## src/rtl/alu_exec_ctrl_pkg.sv

```systemverilog
// Shared encodings for the ALU execute/writeback sequencer.
package alu_exec_ctrl_pkg;

   localparam logic [1:0] COND_ALWAYS = 2'b00;
   localparam logic [1:0] COND_ZERO   = 2'b01;
   localparam logic [1:0] COND_CARRY  = 2'b10;
   localparam logic [1:0] COND_RSVD   = 2'b11;

   localparam logic ALU_OP_ADD  = 1'b0;
   localparam logic ALU_OP_NAND = 1'b1;

   typedef enum logic [1:0] {
      ST_IDLE,
      ST_EVAL,
      ST_WB
   } state_e;

   // Reserved encoding behaves as unconditional.
   function automatic logic cond_pass(input logic [1:0] cond, input logic c, input logic z);
      logic ok;
      ok = 1'b1;
      case (cond)
         COND_CARRY: ok = c;
         COND_ZERO:  ok = z;
         default:    ok = 1'b1;
      endcase
      return ok;
   endfunction

endpackage

```

## src/rtl/alu_exec_ctrl_if.sv

```systemverilog
// Issue, ALU and writeback bundles between decode, ALU and register-file controller.
interface alu_exec_ctrl_if #(
   parameter int WIDTH    = 16,
   parameter int REG_BITS = 3
);
   logic                issue_valid;
   logic                issue_ready;
   logic                issue_op_nand;
   logic [1:0]          issue_cond;
   logic [WIDTH-1:0]    issue_a;
   logic [WIDTH-1:0]    issue_b;
   logic [REG_BITS-1:0] issue_dest;

   logic [WIDTH-1:0]    alu_in1;
   logic [WIDTH-1:0]    alu_in2;
   logic                alu_op;
   logic [WIDTH-1:0]    alu_out;
   logic                alu_carry;
   logic                alu_zero;

   logic                wb_valid;
   logic                wb_ready;
   logic                wb_en;
   logic [WIDTH-1:0]    wb_data;
   logic [REG_BITS-1:0] wb_dest;

   modport slave (
      input  issue_valid, issue_op_nand, issue_cond, issue_a, issue_b, issue_dest,
      output issue_ready,
      output alu_in1, alu_in2, alu_op,
      input  alu_out, alu_carry, alu_zero,
      output wb_valid, wb_en, wb_data, wb_dest,
      input  wb_ready
   );

   modport master (
      output issue_valid, issue_op_nand, issue_cond, issue_a, issue_b, issue_dest,
      input  issue_ready,
      input  alu_in1, alu_in2, alu_op,
      output alu_out, alu_carry, alu_zero,
      input  wb_valid, wb_en, wb_data, wb_dest,
      output wb_ready
   );
endinterface

```

## src/rtl/alu_exec_ctrl_sat_counter.sv

```systemverilog
// Saturating event counter; holds at all-ones.
module sat_counter #(
   parameter int CNT_BITS = 16
) (
   input  logic                clk,
   input  logic                reset_n,
   input  logic                inc,
   output logic [CNT_BITS-1:0] count
);
   logic [CNT_BITS-1:0] count_q;

   always_ff @(posedge clk or negedge reset_n) begin
      if (!reset_n) begin
         count_q <= '0;
      end else if (inc && (count_q != '1)) begin
         count_q <= count_q + 1'b1;
      end
   end

   assign count = count_q;
endmodule

```

## src/rtl/alu_exec_ctrl.sv

```systemverilog
// ALU sequencer: issue capture, one-cycle evaluation, held writeback record, C/Z flags.
module alu_exec_ctrl
   import alu_exec_ctrl_pkg::*;
#(
   parameter int WIDTH    = 16,
   parameter int REG_BITS = 3,
   parameter int CNT_BITS = 16
) (
   input  logic                clk,
   input  logic                reset_n,
   alu_exec_ctrl_if.slave      bus,
   output logic                carry_flag,
   output logic                zero_flag,
   output logic [CNT_BITS-1:0] exec_count,
   output logic [CNT_BITS-1:0] skip_count
);
   state_e              state_q, state_d;
   logic [WIDTH-1:0]    a_q, b_q;
   logic                op_q;
   logic [1:0]          cond_q;
   logic [REG_BITS-1:0] dest_q;
   logic                wb_en_q;
   logic [WIDTH-1:0]    wb_data_q;
   logic [REG_BITS-1:0] wb_dest_q;
   logic                carry_q, zero_q;
   logic                cond_ok;
   logic                exec_inc, skip_inc;

   always_ff @(posedge clk or negedge reset_n) begin
      if (!reset_n) state_q <= ST_IDLE;
      else          state_q <= state_d;
   end

   always_comb begin
      state_d  = state_q;
      exec_inc = 1'b0;
      skip_inc = 1'b0;
      cond_ok  = cond_pass(cond_q, carry_q, zero_q);
      case (state_q)
         ST_IDLE: if (bus.issue_valid) state_d = ST_EVAL;
         ST_EVAL: begin
            state_d  = ST_WB;
            exec_inc = cond_ok;
            skip_inc = !cond_ok;
         end
         ST_WB:   if (bus.wb_ready) state_d = ST_IDLE;
         default: state_d = ST_IDLE;
      endcase
   end

   always_ff @(posedge clk or negedge reset_n) begin
      if (!reset_n) begin
         a_q       <= '0;
         b_q       <= '0;
         op_q      <= ALU_OP_ADD;
         cond_q    <= COND_ALWAYS;
         dest_q    <= '0;
         wb_en_q   <= 1'b0;
         wb_data_q <= '0;
         wb_dest_q <= '0;
         carry_q   <= 1'b0;
         zero_q    <= 1'b0;
      end else begin
         if (state_q == ST_IDLE && bus.issue_valid) begin
            a_q    <= bus.issue_a;
            b_q    <= bus.issue_b;
            op_q   <= bus.issue_op_nand;
            cond_q <= bus.issue_cond;
            dest_q <= bus.issue_dest;
         end
         if (state_q == ST_EVAL) begin
            wb_dest_q <= dest_q;
            if (exec_inc) begin
               wb_en_q   <= 1'b1;
               wb_data_q <= bus.alu_out;
               zero_q    <= bus.alu_zero;
               // NAND family leaves the carry flag untouched.
               if (op_q == ALU_OP_ADD) carry_q <= bus.alu_carry;
            end else begin
               wb_en_q   <= 1'b0;
               wb_data_q <= '0;
            end
         end
      end
   end

   assign bus.issue_ready = (state_q == ST_IDLE);
   assign bus.wb_valid    = (state_q == ST_WB);
   assign bus.alu_in1     = a_q;
   assign bus.alu_in2     = b_q;
   assign bus.alu_op      = op_q;
   assign bus.wb_en       = wb_en_q;
   assign bus.wb_data     = wb_data_q;
   assign bus.wb_dest     = wb_dest_q;
   assign carry_flag      = carry_q;
   assign zero_flag       = zero_q;

   sat_counter #(.CNT_BITS(CNT_BITS)) u_exec_cnt (
      .clk(clk), .reset_n(reset_n), .inc(exec_inc), .count(exec_count)
   );

   sat_counter #(.CNT_BITS(CNT_BITS)) u_skip_cnt (
      .clk(clk), .reset_n(reset_n), .inc(skip_inc), .count(skip_count)
   );
endmodule
```

## src/flat_wrapper.sv

```systemverilog
// flat-port wrapper written by rule: the top's interface ports become plain ports
module alu_exec_ctrl_flat import alu_exec_ctrl_pkg::*;
#(
   parameter int WIDTH    = 16,
   parameter int REG_BITS = 3,
   parameter int CNT_BITS = 16
)
  (clk, reset_n, carry_flag, zero_flag, exec_count, skip_count, bus_issue_valid, bus_issue_op_nand, bus_issue_cond, bus_issue_a, bus_issue_b, bus_issue_dest, bus_issue_ready, bus_alu_in1, bus_alu_in2, bus_alu_op, bus_alu_out, bus_alu_carry, bus_alu_zero, bus_wb_valid, bus_wb_en, bus_wb_data, bus_wb_dest, bus_wb_ready);
  alu_exec_ctrl_if #(.WIDTH(WIDTH), .REG_BITS(REG_BITS)) bus_i ();
  input  logic clk;
  input  logic reset_n;
  output logic carry_flag;
  output logic zero_flag;
  output logic [CNT_BITS-1:0] exec_count;
  output logic [CNT_BITS-1:0] skip_count;
  input wire logic [$bits(bus_i.issue_valid)-1:0] bus_issue_valid;
  input wire logic [$bits(bus_i.issue_op_nand)-1:0] bus_issue_op_nand;
  input wire logic [$bits(bus_i.issue_cond)-1:0] bus_issue_cond;
  input wire logic [$bits(bus_i.issue_a)-1:0] bus_issue_a;
  input wire logic [$bits(bus_i.issue_b)-1:0] bus_issue_b;
  input wire logic [$bits(bus_i.issue_dest)-1:0] bus_issue_dest;
  output wire logic [$bits(bus_i.issue_ready)-1:0] bus_issue_ready;
  output wire logic [$bits(bus_i.alu_in1)-1:0] bus_alu_in1;
  output wire logic [$bits(bus_i.alu_in2)-1:0] bus_alu_in2;
  output wire logic [$bits(bus_i.alu_op)-1:0] bus_alu_op;
  input wire logic [$bits(bus_i.alu_out)-1:0] bus_alu_out;
  input wire logic [$bits(bus_i.alu_carry)-1:0] bus_alu_carry;
  input wire logic [$bits(bus_i.alu_zero)-1:0] bus_alu_zero;
  output wire logic [$bits(bus_i.wb_valid)-1:0] bus_wb_valid;
  output wire logic [$bits(bus_i.wb_en)-1:0] bus_wb_en;
  output wire logic [$bits(bus_i.wb_data)-1:0] bus_wb_data;
  output wire logic [$bits(bus_i.wb_dest)-1:0] bus_wb_dest;
  input wire logic [$bits(bus_i.wb_ready)-1:0] bus_wb_ready;
  assign bus_i.issue_valid = bus_issue_valid;
  assign bus_i.issue_op_nand = bus_issue_op_nand;
  assign bus_i.issue_cond = bus_issue_cond;
  assign bus_i.issue_a = bus_issue_a;
  assign bus_i.issue_b = bus_issue_b;
  assign bus_i.issue_dest = bus_issue_dest;
  assign bus_issue_ready = bus_i.issue_ready;
  assign bus_alu_in1 = bus_i.alu_in1;
  assign bus_alu_in2 = bus_i.alu_in2;
  assign bus_alu_op = bus_i.alu_op;
  assign bus_i.alu_out = bus_alu_out;
  assign bus_i.alu_carry = bus_alu_carry;
  assign bus_i.alu_zero = bus_alu_zero;
  assign bus_wb_valid = bus_i.wb_valid;
  assign bus_wb_en = bus_i.wb_en;
  assign bus_wb_data = bus_i.wb_data;
  assign bus_wb_dest = bus_i.wb_dest;
  assign bus_i.wb_ready = bus_wb_ready;
  alu_exec_ctrl #(.WIDTH(WIDTH), .REG_BITS(REG_BITS), .CNT_BITS(CNT_BITS)) u_core (.clk(clk), .reset_n(reset_n), .bus(bus_i), .carry_flag(carry_flag), .zero_flag(zero_flag), .exec_count(exec_count), .skip_count(skip_count));
endmodule
```

## config.mk

```make
export PLATFORM = asap7
export DESIGN_NAME = alu_exec_ctrl_flat
export DESIGN_NICKNAME = d
export VERILOG_FILES = /design/src/rtl/alu_exec_ctrl_pkg.sv /design/src/rtl/alu_exec_ctrl_if.sv /design/src/rtl/alu_exec_ctrl_sat_counter.sv /design/src/rtl/alu_exec_ctrl.sv /design/src/flat_wrapper.sv
export SDC_FILE = /design/constraint.sdc
export NUM_CORES = 1
export LEC_CHECK = 0
export BUFFER_PORTS_ARGS = -buffer_cell BUFx2_ASAP7_75t_R
export CAP_MARGIN = 20
export CELL_PAD_IN_SITES_DETAIL_PLACEMENT = 1
export CELL_PAD_IN_SITES_GLOBAL_PLACEMENT = 2
export CORE_MARGIN = 1
export CORE_UTILIZATION = 35
export CORNER = BC
export CTS_CLUSTER_SIZE = 16
export DETAILED_ROUTE_END_ITERATION = 10
export PLACE_DENSITY = 0.89
export SYNTH_ARGS = -nofsm -noshare
export SYNTH_HDL_FRONTEND = slang
export SYNTH_SLANG_ARGS = --single-unit
```

## constraint.sdc

```tcl
# times in ps, capacitances in fF
create_clock -name clk -period 366 [get_ports clk]
set_clock_uncertainty 5 [all_clocks]
set_input_delay 73.2 -clock clk [delete_from_list [all_inputs] [get_ports clk]]
set_output_delay 73.2 -clock clk [all_outputs]
set_load 0.5 [all_outputs]
```

# Word-level counts from Yosys, hierarchy flattened
# Index checks and enable logic that the tools add are counted.
dict set report totals {
  out_inout_bits 89
  ff_bits 94
  wordCells 40
  input_bits 60
}
dict set report classes {
  n_reduce_logical 8
  addsub 2
  muxes 8
  n_bitwise 1
  eq_ne 8
}
# cell n
set ops {}
lappend ops {{adder 16 x 1 -> 16 bit, second input constant} 2}
lappend ops {{inequality test 16 bit, second input constant} 2}
lappend ops {{2-to-1 mux 16 bit} 1}
lappend ops {{case mux 2 bit (3 select lines)} 1}
lappend ops {{equality test 2 x 1 -> 1 bit, second input constant} 2}
lappend ops {{equality test 2 bit, second input constant} 2}
lappend ops {{2-to-1 mux 2 bit} 2}
lappend ops {{AND reduction 2 bit} 2}
lappend ops {{logical AND 1 bit} 3}
lappend ops {{2-to-1 mux 1 bit} 3}
lappend ops {{AND reduction 3 bit} 1}
lappend ops {{logical NOT 2 bit} 1}
lappend ops {{inequality test 2 x 1 -> 1 bit, second input constant} 1}
lappend ops {{inequality test 2 bit, second input constant} 1}
lappend ops {{case mux 1 bit (2 select lines)} 1}
lappend ops {{logical NOT 1 bit} 1}
lappend ops {{inverter 1 bit} 1}

# Depth between registers and ports, before layout
dict set report logic_depth {
  word_depth 5
  mapped_depth 7
  ltp_nobuf 5
}

# By module
# From an unflattened synthesis, not the netlist that was laid out.
dict set report hier_totals {
  cells_unflattened 408
  area_unflattened_um2 63.423
}
# mod area_each_um2 cells_each seq_area_each_um2 n_inst
set modules_own_cells {}
lappend modules_own_cells {alu_exec_ctrl 39.074 248 23.503 1}
lappend modules_own_cells {sat_counter 12.174 80 6.065 2}

# Worst setup path after synthesis
# OpenSTA, ideal clock, no wires.
dict set report synth_timing {
  path_kind {register to register}
  startpoint {register u_core.u_exec_cnt.count_q[7], in the netlist u_core.u_exec_cnt.count[7]}
  endpoint {register u_core.u_exec_cnt.count_q[5], in the netlist u_core.u_exec_cnt.count[5]}
  required_time_ps 345.8
  period_less_slack_ps 215.6
  arrival_ps 195.4
  setup_slack_ps 150.4
  n_path_buf 2
  setup_time_ps 15.2
  stages_incl_launch_ff 8
  cell_sequence {DFFASRHQNx1 -> BUFx6f -> OR5x1 -> OR4x2 -> NAND3x2 -> BUFx6f -> OR4x1 -> XNOR2x1}
}
dict set report synth_via {
  elab_chain_cells 2
}
# item line_no
set synth_rtl {}
lappend synth_rtl {{from (decl)} alu_exec_ctrl_sat_counter.sv:10} ;# logic [CNT_BITS-1:0] count_q;
lappend synth_rtl {{from (signal assigned)} alu_exec_ctrl_sat_counter.sv:16} ;# count_q <= count_q + 1'b1;
lappend synth_rtl {{inequality test 16 bit} alu_exec_ctrl_sat_counter.sv:15} ;# end else if (inc && (count_q != '1)) begin
lappend synth_rtl {{logical AND 1 bit} alu_exec_ctrl_sat_counter.sv:15}
# No other way between the ends.
# A chain may end at the register's enable or synchronous reset.

# Worst setup path after layout
dict set report layout_timing {
  startpoint {register u_core.u_exec_cnt.count_q[7], in the netlist u_core.u_exec_cnt.count[7]}
  endpoint {register u_core.u_exec_cnt.count_q[11], in the netlist u_core.u_exec_cnt.count[11]}
}
dict set report layout_via {
  elab_chain_cells 2
  elab_cells_between_ends 3
  classes_between {1 x add/sub; 1 x eq/ne; 1 x reduce/logical}
}
# item
set layout_rtl {}
lappend layout_rtl {{parallel branches: the longest is 2 deep, another holds adder 16 x 1 -> 16 bit}}
# Several ways; the timed one is not identified.

==> reports/results.tsv <==
metric	value	unit
power per cell area	18100	mW/mm^2
first-pass GRT wire length	2.15	mm
largest net degree at the start of global routing	53	
Port Buffers	148	
routability congestion estimate	0.555	
Peak Freq	4.11	GHz
drt drc	0	
wire per inst	1.82	um
CTS tree	done	
Die W	15.4	um
CP peak stage delay	66	ps
Routed Antenna Nets	0	
ANT cells	0	
final wirelength	1.37	mm
core area	176	um^2
# IOs	149	
final period utilization	0.665	
CTS Root Cell	BUFx4	
Overflow after GRT	0	
placed cell count	733	
CTS Buf Count	9	
cts repair resizes	0	
worst-skew pair later-pin latency	49	ps
MaxCap Viol Count	0	
crit path DAT	274	ps
Critical Path End Type	register	
area of the die	237	um^2
Hold Fails Final Rpt	0	
Leakage	34.8	nW
Gate Count Post-Synth	405	
Starting Density	0.355	
commonest non-fill, non-tap cells in the layout	BUFx2, DFFASRHQNx1, TIEHIx1	
Slew Limit Fails	0	
FP Rows	49	
depth of the CTS H-tree	3	
M2 wire length	459	um
clk slew on worst S/H paths	22	ps
critical path, cell by cell	OR5x1 > OR4x2 > NAND3x2 > OR5x1 > XNOR2x2	
fin cells	749	
critical path start-end classification	register to register	
CP max FO	14	
Slew headroom	0.557	
Hold Crit Class	input pin to register	
hold_buf cts	0	
M4 WL	140	um
synth unique cells	31	
Post-Syn Area	62.7	um^2
Worst Tran Pin Value	142	ps
slowest CP cell	DFFASRHQNx1	
commonest non-fill, non-tap cell in the layout	BUFx2	
Die Y-Extent	15.4	um
FF+latch count, synth	94	
drt first pass iters	3	
M3 WL	664	um
clk buf depth	2	
nets@finish	706	
status	completed	
Peak VDD IR	4.17	mV
proportion of layout cells with a drive suffix above 1	0.327	
part of the Yosys area used for sequential elements	0.569	
Final setup viols	0	
Max Used Layer	M5	
via count	4386	
critical path data required time	396	ps
Post-Syn Area per Cell	0.155	um^2
Overall Global Routing Usage	0.0716	
CP Launch Type	register	
DP HPWL	1.07	mm
initial DRC count	113	
number of global-route vias before repair	4455	
TNS Setup	0	ps
Final min period	243	ps
area growth from synthesis to layout	29.9	%
CTS sink count	94	
Post-CTS Repair Setup Buffers	0	
vias per cell	5.86	
unrepaired setup endpoints after global routing	no	
yosys warns	1	
Most common cell on crit path	OR5x1	
-- worst max-delay path, delay by kind of cell (launching register included) --
| family | cells | cell delay [ps] |
|---|---|---|
| XOR/XNOR | 1 | 21 |
| flip-flops | 1 | 66 |
| AND/OR/NAND/NOR | 4 | 135 |
-- cells by family (layout without fill, tap and decap cells) --
family          after synthesis  after routing  share of synthesized area
compound gates               76             76                      0.125
xor+xnor                     22             22                     0.0579
buf+inv                     106            259                     0.0833
flops                        94             94                      0.569
other cells                   1             94                   0.000698
simple gates                106            106                      0.164
-- synth_stat cells --
cell type | n | share of area
OR2x4 | 1 | 0.0019
OR2x2 | 4 | 0.0056
TIEHIx1 | 1 | 0.00070
OR4x1 | 16 | 0.026
AOI21x1 | 4 | 0.0074
BUFx2 | 13 | 0.015
OR5x1 | 4 | 0.0074
AO21x1 | 41 | 0.057
AND4x1 | 1 | 0.0016
AO22x1 | 16 | 0.034
NAND3x1 | 1 | 0.0026
AND2x2 | 7 | 0.0098
DFFASRHQNx1 | 94 | 0.57
OAI21x1 | 4 | 0.0074
OR5x2 | 1 | 0.0021
OA22x2 | 1 | 0.0023
BUFx6f | 2 | 0.0047
OA211x2 | 2 | 0.0037
OR3x2 | 3 | 0.0049
NAND2x1 | 8 | 0.011
XNOR2x1 | 7 | 0.020
NOR3x2 | 1 | 0.0047
NAND3x2 | 1 | 0.0047
OR4x2 | 1 | 0.0019
INVx1 | 91 | 0.064
OA21x2 | 7 | 0.011
XNOR2x2 | 15 | 0.038
AND3x1 | 5 | 0.0070
NOR2x1 | 44 | 0.061
OAI22x1 | 1 | 0.0023
OR3x1 | 8 | 0.011
-- final timing paths --
check | slack (ps) | cells after the start | start | endpoint
worst min register to register | 34 | 1 | u_core.bus.wb_en$_DFFE_PN0P_ | u_core.bus.wb_en$_DFFE_PN0P_
worst max register to register | 123 | 5 | u_core.u_exec_cnt.count[7]$_DFFE_PN0P_ | u_core.u_exec_cnt.count[11]$_DFFE_PN0P_
worst max-delay path | 123 | 5 | u_core.u_exec_cnt.count[7]$_DFFE_PN0P_ | u_core.u_exec_cnt.count[11]$_DFFE_PN0P_
min in group asynchronous | 36 | 2 | reset_n | u_core.bus.wb_data[8]$_DFFE_PN0P_
max in group asynchronous | 273 | 2 | reset_n | u_core.bus.alu_in1[5]$_DFFE_PN0P_
worst min-delay path | 28 | 2 | bus_alu_out[14] | u_core.bus.wb_data[14]$_DFFE_PN0P_
-- final cells by class --
type | instances | area [um^2]
sequential | 94 | 35.6
tie | 94 | 4.11
fill | 1173 | 95.1
inverter | 91 | 3.98
tap | 98 | 2.86
clock inverter | 5 | 0.452
clock buffer | 11 | 1.39
multi-input combinational | 204 | 21.8
timing repair buffer | 152 | 11.2
-- metal layers --
metal  GRT usage  vias up
M7             0        -
M4        0.0269      104
M6             0        0
M1             -     1656
M5        0.0383        0
M3         0.144      255
M2         0.143     2371
-- flip-flops by register name, summed over array words and instances (netlist names) --
name / cells
u_core.u_exec_cnt.count: 16
u_core.carry_flag: 1
u_core.state_q: 2
u_core.bus.alu_in1: 16
u_core.bus.wb_dest: 3
u_core.u_skip_cnt.count: 16
u_core.zero_flag: 1
u_core.bus.alu_op: 1
u_core.dest_q: 3
u_core.bus.alu_in2: 16
u_core.bus.wb_en: 1
u_core.cond_q: 2
u_core.bus.wb_data: 16
-- where the power goes --
part,internal (mW),leakage (nW),switching (mW)
logic,0.313,23.0,0.280
clock network,0.105,1.48,0.139
registers,0.532,10.4,0.105
-- stage by stage --
stage | worst slack [ps] | total power, mW | util | hold WS (ps) | cell area (um^2)
2_1_floorplan | 150 | 1.04 | - | 32.7 | 66.7
3_3_place_gp | 130 | 1.23 | 0.451 | 34.3 | 79.5
3_5_place_dp | 126 | 1.25 | 0.451 | 34.7 | 79.5
4_1_cts | 123 | 1.49 | 0.461 | 25.9 | 81.4
5_1_grt | 117 | 1.54 | 0.461 | 24.5 | 81.4
6_report | 123 | 1.47 | 0.461 | 28.2 | 81.4
(Power assumes the default switching activity.)
